[src/rtl/led_bank_arbiter_if.sv]
// Purpose: groups the requester inputs and LED/grant outputs of the LED bank arbiter.
// Latency: n/a (wiring only).
// Backpressure: none; requesters hold req level until they no longer want the bank.
interface led_bank_arbiter_if #(
    parameter int NREQ   = 4,
    parameter int MXHOLD = 24
);
    logic [NREQ-1:0]   req;
    logic [8*NREQ-1:0] req_data;
    logic [NREQ-1:0]   req_blink;
    logic [7:0]        idle_pattern;
    logic [MXHOLD-1:0] hold_cycles;
    logic [MXHOLD-1:0] blink_half;
    logic [7:0]        led;
    logic [NREQ-1:0]   grant;
    logic              owner_valid;

    // Pattern sources side
    modport master (
        output req, req_data, req_blink, idle_pattern, hold_cycles, blink_half,
        input  led, grant, owner_valid
    );

    // Arbiter side
    modport slave (
        input  req, req_data, req_blink, idle_pattern, hold_cycles, blink_half,
        output led, grant, owner_valid
    );
endinterface

[src/rtl/led_bank_arbiter.sv]
// Purpose: round-robin owner of the 8-LED bank with minimum hold, per-owner blink, idle fallback.
// Latency: 1 clock from req/req_data/idle_pattern to registered led/grant/owner_valid.
// Backpressure: none; losing requesters simply wait, the owner is locked until its hold expires.
module led_bank_arbiter #(
    parameter int NREQ   = 4,
    parameter int MXHOLD = 24
) (
    input  logic               clock,
    input  logic               reset_n,
    led_bank_arbiter_if.slave  bus
);
    localparam int PW = (NREQ > 1) ? $clog2(NREQ) : 1;

    typedef enum logic {
        IDLE = 1'b0,
        OWN  = 1'b1
    } state_t;

    state_t            state;
    state_t            state_nxt;
    logic              take;

    logic [PW-1:0]     ptr;
    logic [PW-1:0]     owner;
    logic [MXHOLD-1:0] hold_cnt;
    logic [MXHOLD-1:0] blink_cnt;
    logic              phase;
    logic [7:0]        latched;
    logic [7:0]        led_q;
    logic [NREQ-1:0]   grant_q;
    logic              owner_valid_q;

    logic [PW-1:0]     ptr_nxt;
    logic [PW-1:0]     owner_nxt;
    logic [MXHOLD-1:0] hold_nxt;
    logic [MXHOLD-1:0] blink_nxt;
    logic              phase_nxt;
    logic [7:0]        latched_nxt;
    logic [7:0]        led_nxt;
    logic [NREQ-1:0]   grant_nxt;
    logic              owner_valid_nxt;

    logic [NREQ-1:0]   cand;
    logic              found;
    logic [PW-1:0]     winner;
    logic [PW-1:0]     winner_inc;
    logic [PW-1:0]     idx_b;
    int                idx;

    logic [7:0]        owner_data;
    logic [7:0]        win_data;
    logic              owner_req;
    logic              owner_blink;

    assign bus.led         = led_q;
    assign bus.grant       = grant_q;
    assign bus.owner_valid = owner_valid_q;

    // Round-robin search from ptr; the current owner is excluded so a handover always picks someone else
    always_comb begin
        cand   = (state == OWN) ? (bus.req & ~grant_q) : bus.req;
        found  = 1'b0;
        winner = '0;
        idx    = 0;
        idx_b  = '0;
        for (int i = 0; i < NREQ; i++) begin
            idx = int'(ptr) + i;
            if (idx >= NREQ) begin
                idx = idx - NREQ;
            end
            idx_b = PW'(idx);
            if (!found && cand[idx_b]) begin
                found  = 1'b1;
                winner = idx_b;
            end
        end
        winner_inc = (winner == PW'(NREQ - 1)) ? '0 : winner + 1'b1;
    end

    // Select the current owner's and the search winner's request lines
    always_comb begin
        owner_data  = 8'h00;
        win_data    = 8'h00;
        owner_req   = 1'b0;
        owner_blink = 1'b0;
        for (int i = 0; i < NREQ; i++) begin
            if (owner == PW'(i)) begin
                owner_data  = bus.req_data[i*8 +: 8];
                owner_req   = bus.req[i];
                owner_blink = bus.req_blink[i];
            end
            if (winner == PW'(i)) begin
                win_data = bus.req_data[i*8 +: 8];
            end
        end
    end

    // State register
    always_ff @(posedge clock or negedge reset_n) begin
        if (!reset_n) begin
            state <= IDLE;
        end else begin
            state <= state_nxt;
        end
    end

    // Next state: grant from IDLE on any request; once hold expires, hand over, keep, or release
    always_comb begin
        state_nxt = state;
        take      = 1'b0;
        case (state)
            IDLE: begin
                if (found) begin
                    state_nxt = OWN;
                    take      = 1'b1;
                end
            end
            OWN: begin
                if (hold_cnt == '0) begin
                    if (found) begin
                        take = 1'b1;
                    end else if (!owner_req) begin
                        state_nxt = IDLE;
                    end
                end
            end
            default: state_nxt = IDLE;
        endcase
    end

    // Output/datapath next values; led uses the post-update blink phase so a toggle shows on the same edge
    always_comb begin
        ptr_nxt         = ptr;
        owner_nxt       = owner;
        hold_nxt        = hold_cnt;
        blink_nxt       = blink_cnt;
        phase_nxt       = phase;
        latched_nxt     = latched;
        led_nxt         = led_q;
        grant_nxt       = grant_q;
        owner_valid_nxt = owner_valid_q;
        if (take) begin
            owner_nxt         = winner;
            ptr_nxt           = winner_inc;
            hold_nxt          = bus.hold_cycles;
            blink_nxt         = '0;
            phase_nxt         = 1'b1;
            latched_nxt       = win_data;
            led_nxt           = win_data;
            grant_nxt         = '0;
            grant_nxt[winner] = 1'b1;
            owner_valid_nxt   = 1'b1;
        end else if (state_nxt == IDLE) begin
            hold_nxt        = '0;
            blink_nxt       = '0;
            phase_nxt       = 1'b1;
            led_nxt         = bus.idle_pattern;
            grant_nxt       = '0;
            owner_valid_nxt = 1'b0;
        end else begin
            if (hold_cnt != '0) begin
                hold_nxt = hold_cnt - 1'b1;
            end
            if (owner_req) begin
                latched_nxt = owner_data;
            end
            if (owner_blink) begin
                // >= keeps the counter bounded if blink_half is lowered mid-ownership
                if (blink_cnt >= bus.blink_half) begin
                    blink_nxt = '0;
                    phase_nxt = ~phase;
                end else begin
                    blink_nxt = blink_cnt + 1'b1;
                end
            end else begin
                blink_nxt = '0;
                phase_nxt = 1'b1;
            end
            led_nxt = phase_nxt ? (owner_req ? owner_data : latched) : 8'h00;
        end
    end

    // Datapath and output registers
    always_ff @(posedge clock or negedge reset_n) begin
        if (!reset_n) begin
            ptr           <= '0;
            owner         <= '0;
            hold_cnt      <= '0;
            blink_cnt     <= '0;
            phase         <= 1'b1;
            latched       <= 8'h00;
            led_q         <= 8'h00;
            grant_q       <= '0;
            owner_valid_q <= 1'b0;
        end else begin
            ptr           <= ptr_nxt;
            owner         <= owner_nxt;
            hold_cnt      <= hold_nxt;
            blink_cnt     <= blink_nxt;
            phase         <= phase_nxt;
            latched       <= latched_nxt;
            led_q         <= led_nxt;
            grant_q       <= grant_nxt;
            owner_valid_q <= owner_valid_nxt;
        end
    end
endmodule

[src/flat_wrapper.sv]
// flat-port wrapper written by rule: the top's interface ports become plain ports
module led_bank_arbiter_flat 
#(
    parameter int NREQ   = 4,
    parameter int MXHOLD = 24
)
  (clock, reset_n, bus_req, bus_req_data, bus_req_blink, bus_idle_pattern, bus_hold_cycles, bus_blink_half, bus_led, bus_grant, bus_owner_valid);
  led_bank_arbiter_if #(.NREQ(NREQ), .MXHOLD(MXHOLD)) bus_i ();
  input  logic clock;
  input  logic reset_n;
  input wire logic [$bits(bus_i.req)-1:0] bus_req;
  input wire logic [$bits(bus_i.req_data)-1:0] bus_req_data;
  input wire logic [$bits(bus_i.req_blink)-1:0] bus_req_blink;
  input wire logic [$bits(bus_i.idle_pattern)-1:0] bus_idle_pattern;
  input wire logic [$bits(bus_i.hold_cycles)-1:0] bus_hold_cycles;
  input wire logic [$bits(bus_i.blink_half)-1:0] bus_blink_half;
  output wire logic [$bits(bus_i.led)-1:0] bus_led;
  output wire logic [$bits(bus_i.grant)-1:0] bus_grant;
  output wire logic [$bits(bus_i.owner_valid)-1:0] bus_owner_valid;
  assign bus_i.req = bus_req;
  assign bus_i.req_data = bus_req_data;
  assign bus_i.req_blink = bus_req_blink;
  assign bus_i.idle_pattern = bus_idle_pattern;
  assign bus_i.hold_cycles = bus_hold_cycles;
  assign bus_i.blink_half = bus_blink_half;
  assign bus_led = bus_i.led;
  assign bus_grant = bus_i.grant;
  assign bus_owner_valid = bus_i.owner_valid;
  led_bank_arbiter #(.NREQ(NREQ), .MXHOLD(MXHOLD)) u_core (.clock(clock), .reset_n(reset_n), .bus(bus_i));
endmodule
[config.mk]
export PLATFORM = asap7
export DESIGN_NAME = led_bank_arbiter_flat
export DESIGN_NICKNAME = d
export VERILOG_FILES = /design/src/rtl/led_bank_arbiter_if.sv /design/src/rtl/led_bank_arbiter.sv /design/src/flat_wrapper.sv
export SDC_FILE = /design/constraint.sdc
export NUM_CORES = 1
export LEC_CHECK = 0
export BUFFER_PORTS_ARGS = -buffer_cell BUFx3_ASAP7_75t_R
export CORE_MARGIN = 1.2
export CORE_UTILIZATION = 50
export CORNER = TC
export CTS_BUF_LIST = BUFx8_ASAP7_75t_R
export CTS_CLUSTER_SIZE = 10
export DETAILED_ROUTE_END_ITERATION = 12
export PLACE_DENSITY = 0.72
export SETUP_SLACK_MARGIN = 40.0
export SLEW_MARGIN = 20
export SYNTH_ARGS = -nofsm -noshare
export SYNTH_HDL_FRONTEND = slang
export SYNTH_SLANG_ARGS = --single-unit
[constraint.sdc]
# times in ps, capacitances in fF
create_clock -name clock -period 460 [get_ports clock]
set_input_delay 23 -clock clock [delete_from_list [all_inputs] [get_ports clock]]
set_output_delay 23 -clock clock [all_outputs]
set_load 1 [all_outputs]
Word-level counts from Yosys, hierarchy flattened:

Cells that the tools add are included.

* register bits: 75
* bits in latches: 0
* bits in writable memories: 0
* ROM bits: 0
* input port bits: 98
* output and inout port bits: 13
* logic and storage cells: 125
* memories: 0

* add/sub/neg operators: 10
* multipliers: 0
* div/mod/pow operators: 0
* $lt $le $gt $ge: 11
* equal/unequal tests: 8
* shifts and indexed selects: 0
* mux-type cells: 70
* bitwise logic cells: 4
* reductions and logical operators: 12

Operator list (number)
* 24-bit 2-to-1 mux: 7
* 8-bit 2-to-1 mux: 14
* 1-bit 2-to-1 mux: 30
* 24-bit by 1-bit adder with 24-bit output, second input constant: 1
* 24-bit greater-or-equal comparator: 1
* 24-bit zero test: 1
* 24-bit nonzero test: 1
* 24-bit by 1-bit subtractor with 24-bit output, second input constant: 1
* 2-bit 2-to-1 mux: 9
* 2-bit by 3-bit < comparator with 1-bit output, second input constant: 5
* 4-bit 2-to-1 mux: 3
* 3-bit greater-or-equal comparator, second input constant: 3
* 1-bit binary-select mux with 2-bit select: 4
* 2-bit equality test, second input constant: 4
* 2-bit by 1-bit subtractor with 2-bit output, second input constant: 4
* 2-bit by 2-bit adder with 3-bit output, second input constant: 2
* 4-bit AND: 1
* 2-bit by 1-bit equality test with 1-bit output, second input constant: 2
* 1-bit logical AND: 4
* 2-bit zero test: 2
* 4-bit inverter: 1
* 1-bit one-hot mux with 2 select lines: 2
* 2-bit by 1-bit adder with 3-bit output, second input constant: 1
* 2-bit by 3-bit greater-or-equal comparator with 1-bit output, second input constant: 1
* 8 further kinds: 11

Longest topological paths before layout:

Gate-level depths: netlist of run 1.

* depth in word-level cells: 23
* gate-level depth with buffers: 11
* mapped depth without buffers: 8

Least setup slack after synthesis of run 1:

Ideal clock, no wire load.

* kind: register to register
* from: register u_core.blink_cnt[0]
* to: register u_core.blink_cnt[22]
* library setup time: 18.5 ps
* arrival: 421.0 ps
* required time: 441.5 ps
* setup slack: 20.5 ps
* stages on the path, launching flop included: 8
* buffers on the path: 0
* clock period less this slack: 439.5 ps
* path through: DFFASRHQNx1 OR5x1 OR4x1 OR4x1 OR4x1 OR5x1 XOR2x2 AND2x4

* cells in the longest elaborated chain, start to end: 5
* elaborated cells between the ends (all ways): 6
* those cells by class: add/sub (1); order compare (1); mux (4)

Ends and longest elaborated chain
* from (decl): RTL line led_bank_arbiter.sv:26 `logic [MXHOLD-1:0] blink_cnt;`
* from (signal assigned): RTL line led_bank_arbiter.sv:199 `blink_cnt <= blink_nxt;`
* 24-bit by 1-bit adder with 24-bit output or 24-bit greater-or-equal comparator (tied branches): RTL line led_bank_arbiter.sv:173, led_bank_arbiter.sv:169
* 24-bit 2-to-1 mux (*): RTL line led_bank_arbiter.sv:169 `if (blink_cnt >= bus.blink_half) begin`
* 24-bit 2-to-1 mux (*): RTL line led_bank_arbiter.sv:167 `if (owner_blink) begin`
* 24-bit 2-to-1 mux (*): RTL line led_bank_arbiter.sv:153 `end else if (state_nxt == IDLE) begin`
* 24-bit 2-to-1 mux (*): RTL line led_bank_arbiter.sv:142 `if (take) begin`
* via u_core.blink_nxt[22]: RTL line led_bank_arbiter.sv:36 `logic [MXHOLD-1:0] blink_nxt;`

Mark *: on every way through the listed nets, which the timed path passes. The rest lies on a longest branch.
A chain may end at the register's enable or synchronous reset.

Final worst setup path of run 1:

* from: register u_core.blink_cnt[3]
* to: register u_core.blink_cnt[22]

The elaborated chain is that of the path after synthesis.

==> results.py, run 1 <==
metrics = {
    "yosys": {
        "synth.distinct_cells": 37,
        "ys_seq_area_share_pct": 32.79,
        "netlist_area_um2": 86.71,
        "syn_avg_cell_area_um2": 0.1336,
        "yosys_warnings": 1,
        "synth_seq_cells": 75,
        "synth.top_cell.area_share_pct": 32.79,
        "synthTopCellsByArea": "DFFASRHQNx1 33%, OA211x2 11%, XNOR2x2 5.4%, AND2x2 5.3%, AND3x1 4.1%",
        "syn_inst": 649,
        "yosysTopAreaCell": "DFFASRHQNx1",
    },
    "floorplanning": {
        "row_count": 48,
        "core_um2": 170.1,
        "ios": 111,
        "die_x_um": 15.57,
        "dieArea_um2": 242.4,
        "dieHeight_um": 15.57,
        "start_util_pct": 50.99,
    },
    "detailed_routing": {
        "firstDrtPassIters": 4,
        "viasPerCell": 7.661,
        "wl_per_cell_um": 2.235,
        "wl_um": 2130,
        "via_count": 7301,
        "ant_nets": 0,
        "drtIter0Drc": 198,
        "drc": 0,
    },
    "sta": {
        "period_needed_ps": 408.1,
        "fin_setup_tns_ps": 0,
        "drv_slew": 0,
        "worst_pin_slew_ps": 165.6,
        "timing.final.crit_share_pct": 88.71,
        "clock_skew_ps": 3.624,
        "whs_ps": 2.456,
        "final_hold_viol_count": 0,
        "layout_setup_ws_ps": 51.92,
        "setup_viol": 0,
        "rsz0062_at_grt": "no",
        "relSlewSlack_pct": 48.26,
        "max_freq_mhz": 2451,
    },
    "final_layout": {
        "areaGrowthSynthToFinish_pct": 21.37,
        "instances_no_fill": 953,
        "fin_area_um2": 105.2,
        "post-route-util_pct": 61.88,
        "nNetsFinal": 950,
        "multi_input_area_um2": 52.91,
        "layout.cells.most_common": "BUFx3",
        "layout_common_cells": "134 x BUFx3, 82 x OA211x2, 75 x DFFASRHQNx1, 75 x TIEHIx1, 53 x AND2x2",
        "nFillCells": 918,
        "diodes": 0,
        "final-seq-area_um2": 28.43,
        "layout-drive-gt1-share_pct": 47.37,
    },
    "power_and_ir_drop": {
        "power_uw": 708.0,
        "combinationalPowerShare_pct": 46.2,
        "net-switching-power_uw": 254.5,
        "leakage_nw": 81.63,
        "intPower_uw": 453.4,
        "p_per_area_nw_per_um2": 6727,
        "swShare_pct": 35.95,
        "clkPwrFrac_pct": 20.5,
        "power_frac_seq_pct": 33.3,
        "ir_drop_v": 0.002451,
    },
    "clock_network": {
        "cts_made_buffers": 9,
        "cts_tree": "done",
        "cts_buffer_depth": 2,
        "clk_pin_slew_ps": 16,
        "clock_latency_ps": 55,
        "htreeDepth": 3,
        "clock-root-buffer": "BUFx8",
        "cts.sinks": 75,
    },
    "setup_path": {
        "end_kind": "flop",
        "critical_path_class": "flop to flop",
        "arrival_ps": 446,
        "worst_ep_required_time_ps": 498,
        "cp_max_fo": 6,
        "cp-start-kind": "flop",
    },
    "placed_design": {
        "dp_cells": 908,
        "gp_congestion": 0.5647,
        "dp_slack_ps": -0.3579,
        "io_buffer_count": 110,
        "dp_hpwl_um": 1603,
        "placed_cell_area_um2": 101.0,
    },
    "global_routing": {
        "grt_overflow": 0,
        "track_usage_pct": 10.51,
        "grt_pass1_wl_um": 3329,
        "grt_max_degree": 46,
        "grt_pass1_vias": 6625,
    },
    "hold_path": {
        "hold_class": "input pin to flop",
    },
    "job": {
        "maxCapViolations": 0,
    },
    "run_status": {
        "status": "finished, final reports clean",
    },
}
[logic make-up after synthesis]
family	Yosys count	share of synthesized area [%]
DFF	75	32.79
and+or+nand+nor	222	23.37
other	1	0.05045
AOI/OAI and AO/OA	221	30.50
buffers and inverters	91	6.171
xor gates and xnor gates	36	6.659
adders and majority gates	3	0.4540
[critical path, cell delays in order, from the launching register on]
cell         delay (ps)
DFFASRHQNx1          74
OR5x1                52
OR4x1                41
OR4x1                51
OR4x1                57
OR5x1                58
XOR2x2               39
AND2x4               18
[registers in the layout (all words and copies together), names as in the netlist]
signal and count:
u_core.blink_cnt 24, u_core.bus.grant 4, u_core.bus.led 8, u_core.bus.owner_valid 1, u_core.hold_cnt 24, u_core.latched 8, u_core.owner 2, u_core.phase 1
u_core.ptr 2, u_core.state 1
[cell type report]
type                       count  share of cell area (%)
clock inverter                 7                  0.4295
inverter                      49                   2.064
tie                           75                   3.117
sequential                    75                   27.02
timing repair buffer         160                   12.94
tap                           96                   2.660
clock buffer                   9                   1.496
multi-input combinational    482                   50.28
[final timing paths]
| kind | cells past startpoint | slack, ps | startpoint | end |
|---|---|---|---|---|
| setup / recovery | 7 | 52 | u_core.blink_cnt[3] | u_core.blink_cnt[22] |
| hold / removal | 3 | 2 | bus_hold_cycles[8] | u_core.hold_cnt[8] |
| setup reg to reg | 7 | 52 | u_core.blink_cnt[3] | u_core.blink_cnt[22] |
| hold reg to reg | 1 | 69 | u_core.bus.grant[2] | u_core.bus.grant[2] |
| max in group asynchronous | 5 | 356 | reset_n | u_core.blink_cnt[5] |
| min in group asynchronous | 4 | 9 | reset_n | u_core.phase |
[power by group through the flow]
stage / sequential, mW / clock, mW / combinational [mW]
global route: 0.238 / 0.153 / 0.340
global placement: 0.239 / 0 / 0.314
finish: 0.236 / 0.145 / 0.327
CTS: 0.236 / 0.146 / 0.325
detailed placement: 0.241 / 0 / 0.318
floorplan: 0.236 / 0 / 0.259
[what timing repair did]
item | in CTS | in global routing
endpoints found under the setup margin | 41 | 0
hold buffers | 26 | 0
hold endpoints to repair | 52 | 0
setup buffers | 3 | 0
resized for setup | 2 | 0
[routing by layer]
metal  routed length [um]  up-vias  global-route usage (%)  part of all wire (%)
M7                      0        -                       0                     0
M6                      0        3                       0                     0
M5                     70        3                   2.650                   3.3
M4                    240       68                   2.867                    11
M3                   1095      529                   22.59                    51
M2                    722     3971                   22.74                    34
M1                      -     2727                       -                     -
[cells in the mapped netlist]
library cell / number
OA211x2: 82
DFFASRHQNx1: 75
AND2x2: 53
INVx1: 47
AND3x1: 41
NAND2x1: 40
BUFx2: 34
AO21x1: 33
XNOR2x2: 29
OR3x1: 28
OA21x2: 21
OAI21x1: 19
AO32x1: 17
AO22x1: 16
OR4x1: 16
OR2x2: 15
AND4x1: 12
BUFx3: 8
AO211x2: 7
OA22x2: 7
OR5x1: 7
XOR2x2: 7
AOI21x1: 6
NOR2x1: 6
AOI22x1: 5
MAJx2: 3
AO221x1: 2
AO31x2: 2
INVx2: 2
NAND3x1: 2
AND2x4: 1
AND5x1: 1
AOI211x1: 1
OA222x2: 1
OA31x2: 1
OAI22x1: 1
TIEHIx1: 1
Note: power is estimated with default switching activity, not from simulation.
==> run 2, diff against run 1 <==
HOLD_SLACK_MARGIN = 3.0   (was not set)
==> run 2 against run 1 <==
Against the previous run: count of clock-buffer cells in the layout did not move; design area up 0.97%; global-route usage about the same; die area unchanged; critical path type unchanged; largest cell class unchanged.
==> results.py, run 2 (synthesis results as in run 1) <==
metrics = {
    "final_layout": {
        "nNetsFinal": 964,
        "fin_area_um2": 106.3,
        "layout.cells.most_common": "BUFx3",
        "layout_common_cells": "134 x BUFx3, 82 x OA211x2, 75 x DFFASRHQNx1, 75 x TIEHIx1, 53 x AND2x2",
        "nFillCells": 918,
        "layout-drive-gt1-share_pct": 48.22,
        "diodes": 0,
        "areaGrowthSynthToFinish_pct": 22.55,
        "reg_top3": "u_core.blink_cnt: 24 flops, u_core.hold_cnt: 24 flops",
        "post-route-util_pct": 62.48,
    },
    "floorplanning": {
        "ios": 111,
        "dieArea_um2": 242.4,
        "start_util_pct": 50.99,
        "dieHeight_um": 15.57,
        "row_count": 48,
        "die_x_um": 15.57,
        "core_um2": 170.1,
    },
    "sta": {
        "whs_ps": 4.110,
        "drv_slew": 0,
        "timing.final.crit_share_pct": 88.58,
        "period_needed_ps": 407.4,
        "relSlewSlack_pct": 55.84,
        "setup_viol": 0,
        "rsz0062_at_grt": "no",
        "final_hold_viol_count": 0,
        "fin_setup_tns_ps": 0,
        "worst_pin_slew_ps": 141.3,
        "clock_skew_ps": 4.024,
        "max_freq_mhz": 2454,
    },
    "clock_network": {
        "clk_pin_slew_ps": 17,
        "clock_latency_ps": 55,
        "cts_made_buffers": 9,
        "htreeDepth": 3,
        "cts.sinks": 75,
        "clock-root-buffer": "BUFx8",
        "cts_tree": "done",
        "cts_buffer_depth": 2,
    },
    "detailed_routing": {
        "via_count": 7413,
        "m2_length_um": 712,
        "wl_um": 2149,
        "drtIter0Drc": 181,
        "wl_m4_um": 253,
        "wl_per_cell_um": 2.222,
        "ant_nets": 0,
        "firstDrtPassIters": 4,
        "viasPerCell": 7.666,
        "drc": 0,
        "wl_m3_um": 1112,
    },
    "placed_design": {
        "io_buffer_count": 110,
        "dp_hpwl_um": 1603,
        "placed_cell_area_um2": 101.0,
        "gp_congestion": 0.5647,
    },
    "setup_path": {
        "end_kind": "flop",
        "worst_ep_required_time_ps": 497,
        "arrival_ps": 445,
        "cp-start-kind": "flop",
        "critical_path_class": "flop to flop",
        "cp_max_fo": 6,
    },
    "global_routing": {
        "grt_overflow": 0,
        "track_usage_pct": 10.55,
        "grt_pass1_vias": 6667,
        "grt_max_degree": 46,
        "grt_pass1_wl_um": 3340,
    },
    "power_and_ir_drop": {
        "p_per_area_nw_per_um2": 6681,
        "leakage_nw": 82.58,
        "ir_drop_v": 0.002446,
        "power_uw": 709.9,
    },
    "run_status": {
        "status": "finished, final reports clean",
    },
    "job": {
        "maxCapViolations": 0,
    },
    "hold_path": {
        "hold_class": "input pin to flop",
    },
}
==> run 2: path summary, 6_finish.rpt <==
check | start | endpoint | slack, ps | cells after the start
setup / recovery | u_core.blink_cnt[3] | u_core.blink_cnt[22] | 53 | 7
hold / removal | bus_hold_cycles[5] | u_core.hold_cnt[5] | 4 | 3
setup reg to reg | u_core.blink_cnt[3] | u_core.blink_cnt[22] | 53 | 7
hold reg to reg | u_core.bus.grant[2] | u_core.bus.grant[2] | 69 | 1
max in group asynchronous | reset_n | u_core.blink_cnt[4] | 360 | 5
min in group asynchronous | reset_n | u_core.phase | 9 | 4
==> run 2: metrics by stage <==
step / setup slack (ps) / instances
floorplan: 33.05 / 723
global placement: 10.27 / 908
detailed placement: -0.3579 / 908
CTS: 53.99 / 961
global route: 40.59 / 967
finish: 52.55 / 967
==> run 2: power breakdown <==
part	total, mW	internal, mW	switching (mW)
combinational	0.329	0.182	0.147
clock	0.145	0.0714	0.0738
sequential	0.236	0.202	0.0339
total	0.710	0.455	0.255
==> run 2: what timing repair did <==
item / in CTS / in global routing
setup buffers: 3 / 0
hold buffers: 34 / 6
gates resized for setup: 2 / 0
endpoints found under the hold margin: 52 / 6
setup endpoints to repair: 41 / 0
==> run 2: critical path, stage by stage (launching register included) <==
cell and delay, ps:
DFFASRHQNx1 74, OR5x1 52, OR4x1 41, OR4x1 51
OR4x1 56, OR5x1 57, XOR2x2 39, AND2x4 18
==> run 2: metal layers <==
metal	vias to the layer above	share of wire, %	global-route usage, %
M1	2755	-	-
M2	4018	33	22.65
M3	564	52	22.78
M4	70	12	2.932
M5	3	3.3	2.650
M6	3	0	0
M7	-	0	0
==> run 2: area by class of cell <==
class / instances / area, um^2 / share of cell area, %
Sequential cell: 75 / 28.43 / 26.76
Inverter: 49 / 2.172 / 2.044
Multi-Input combinational cell: 482 / 52.91 / 49.79
Timing Repair Buffer: 174 / 14.64 / 13.78
Tie cell: 75 / 3.281 / 3.087
Tap cell: 96 / 2.799 / 2.634
Clock inverter: 7 / 0.4520 / 0.4254
Clock buffer: 9 / 1.575 / 1.482
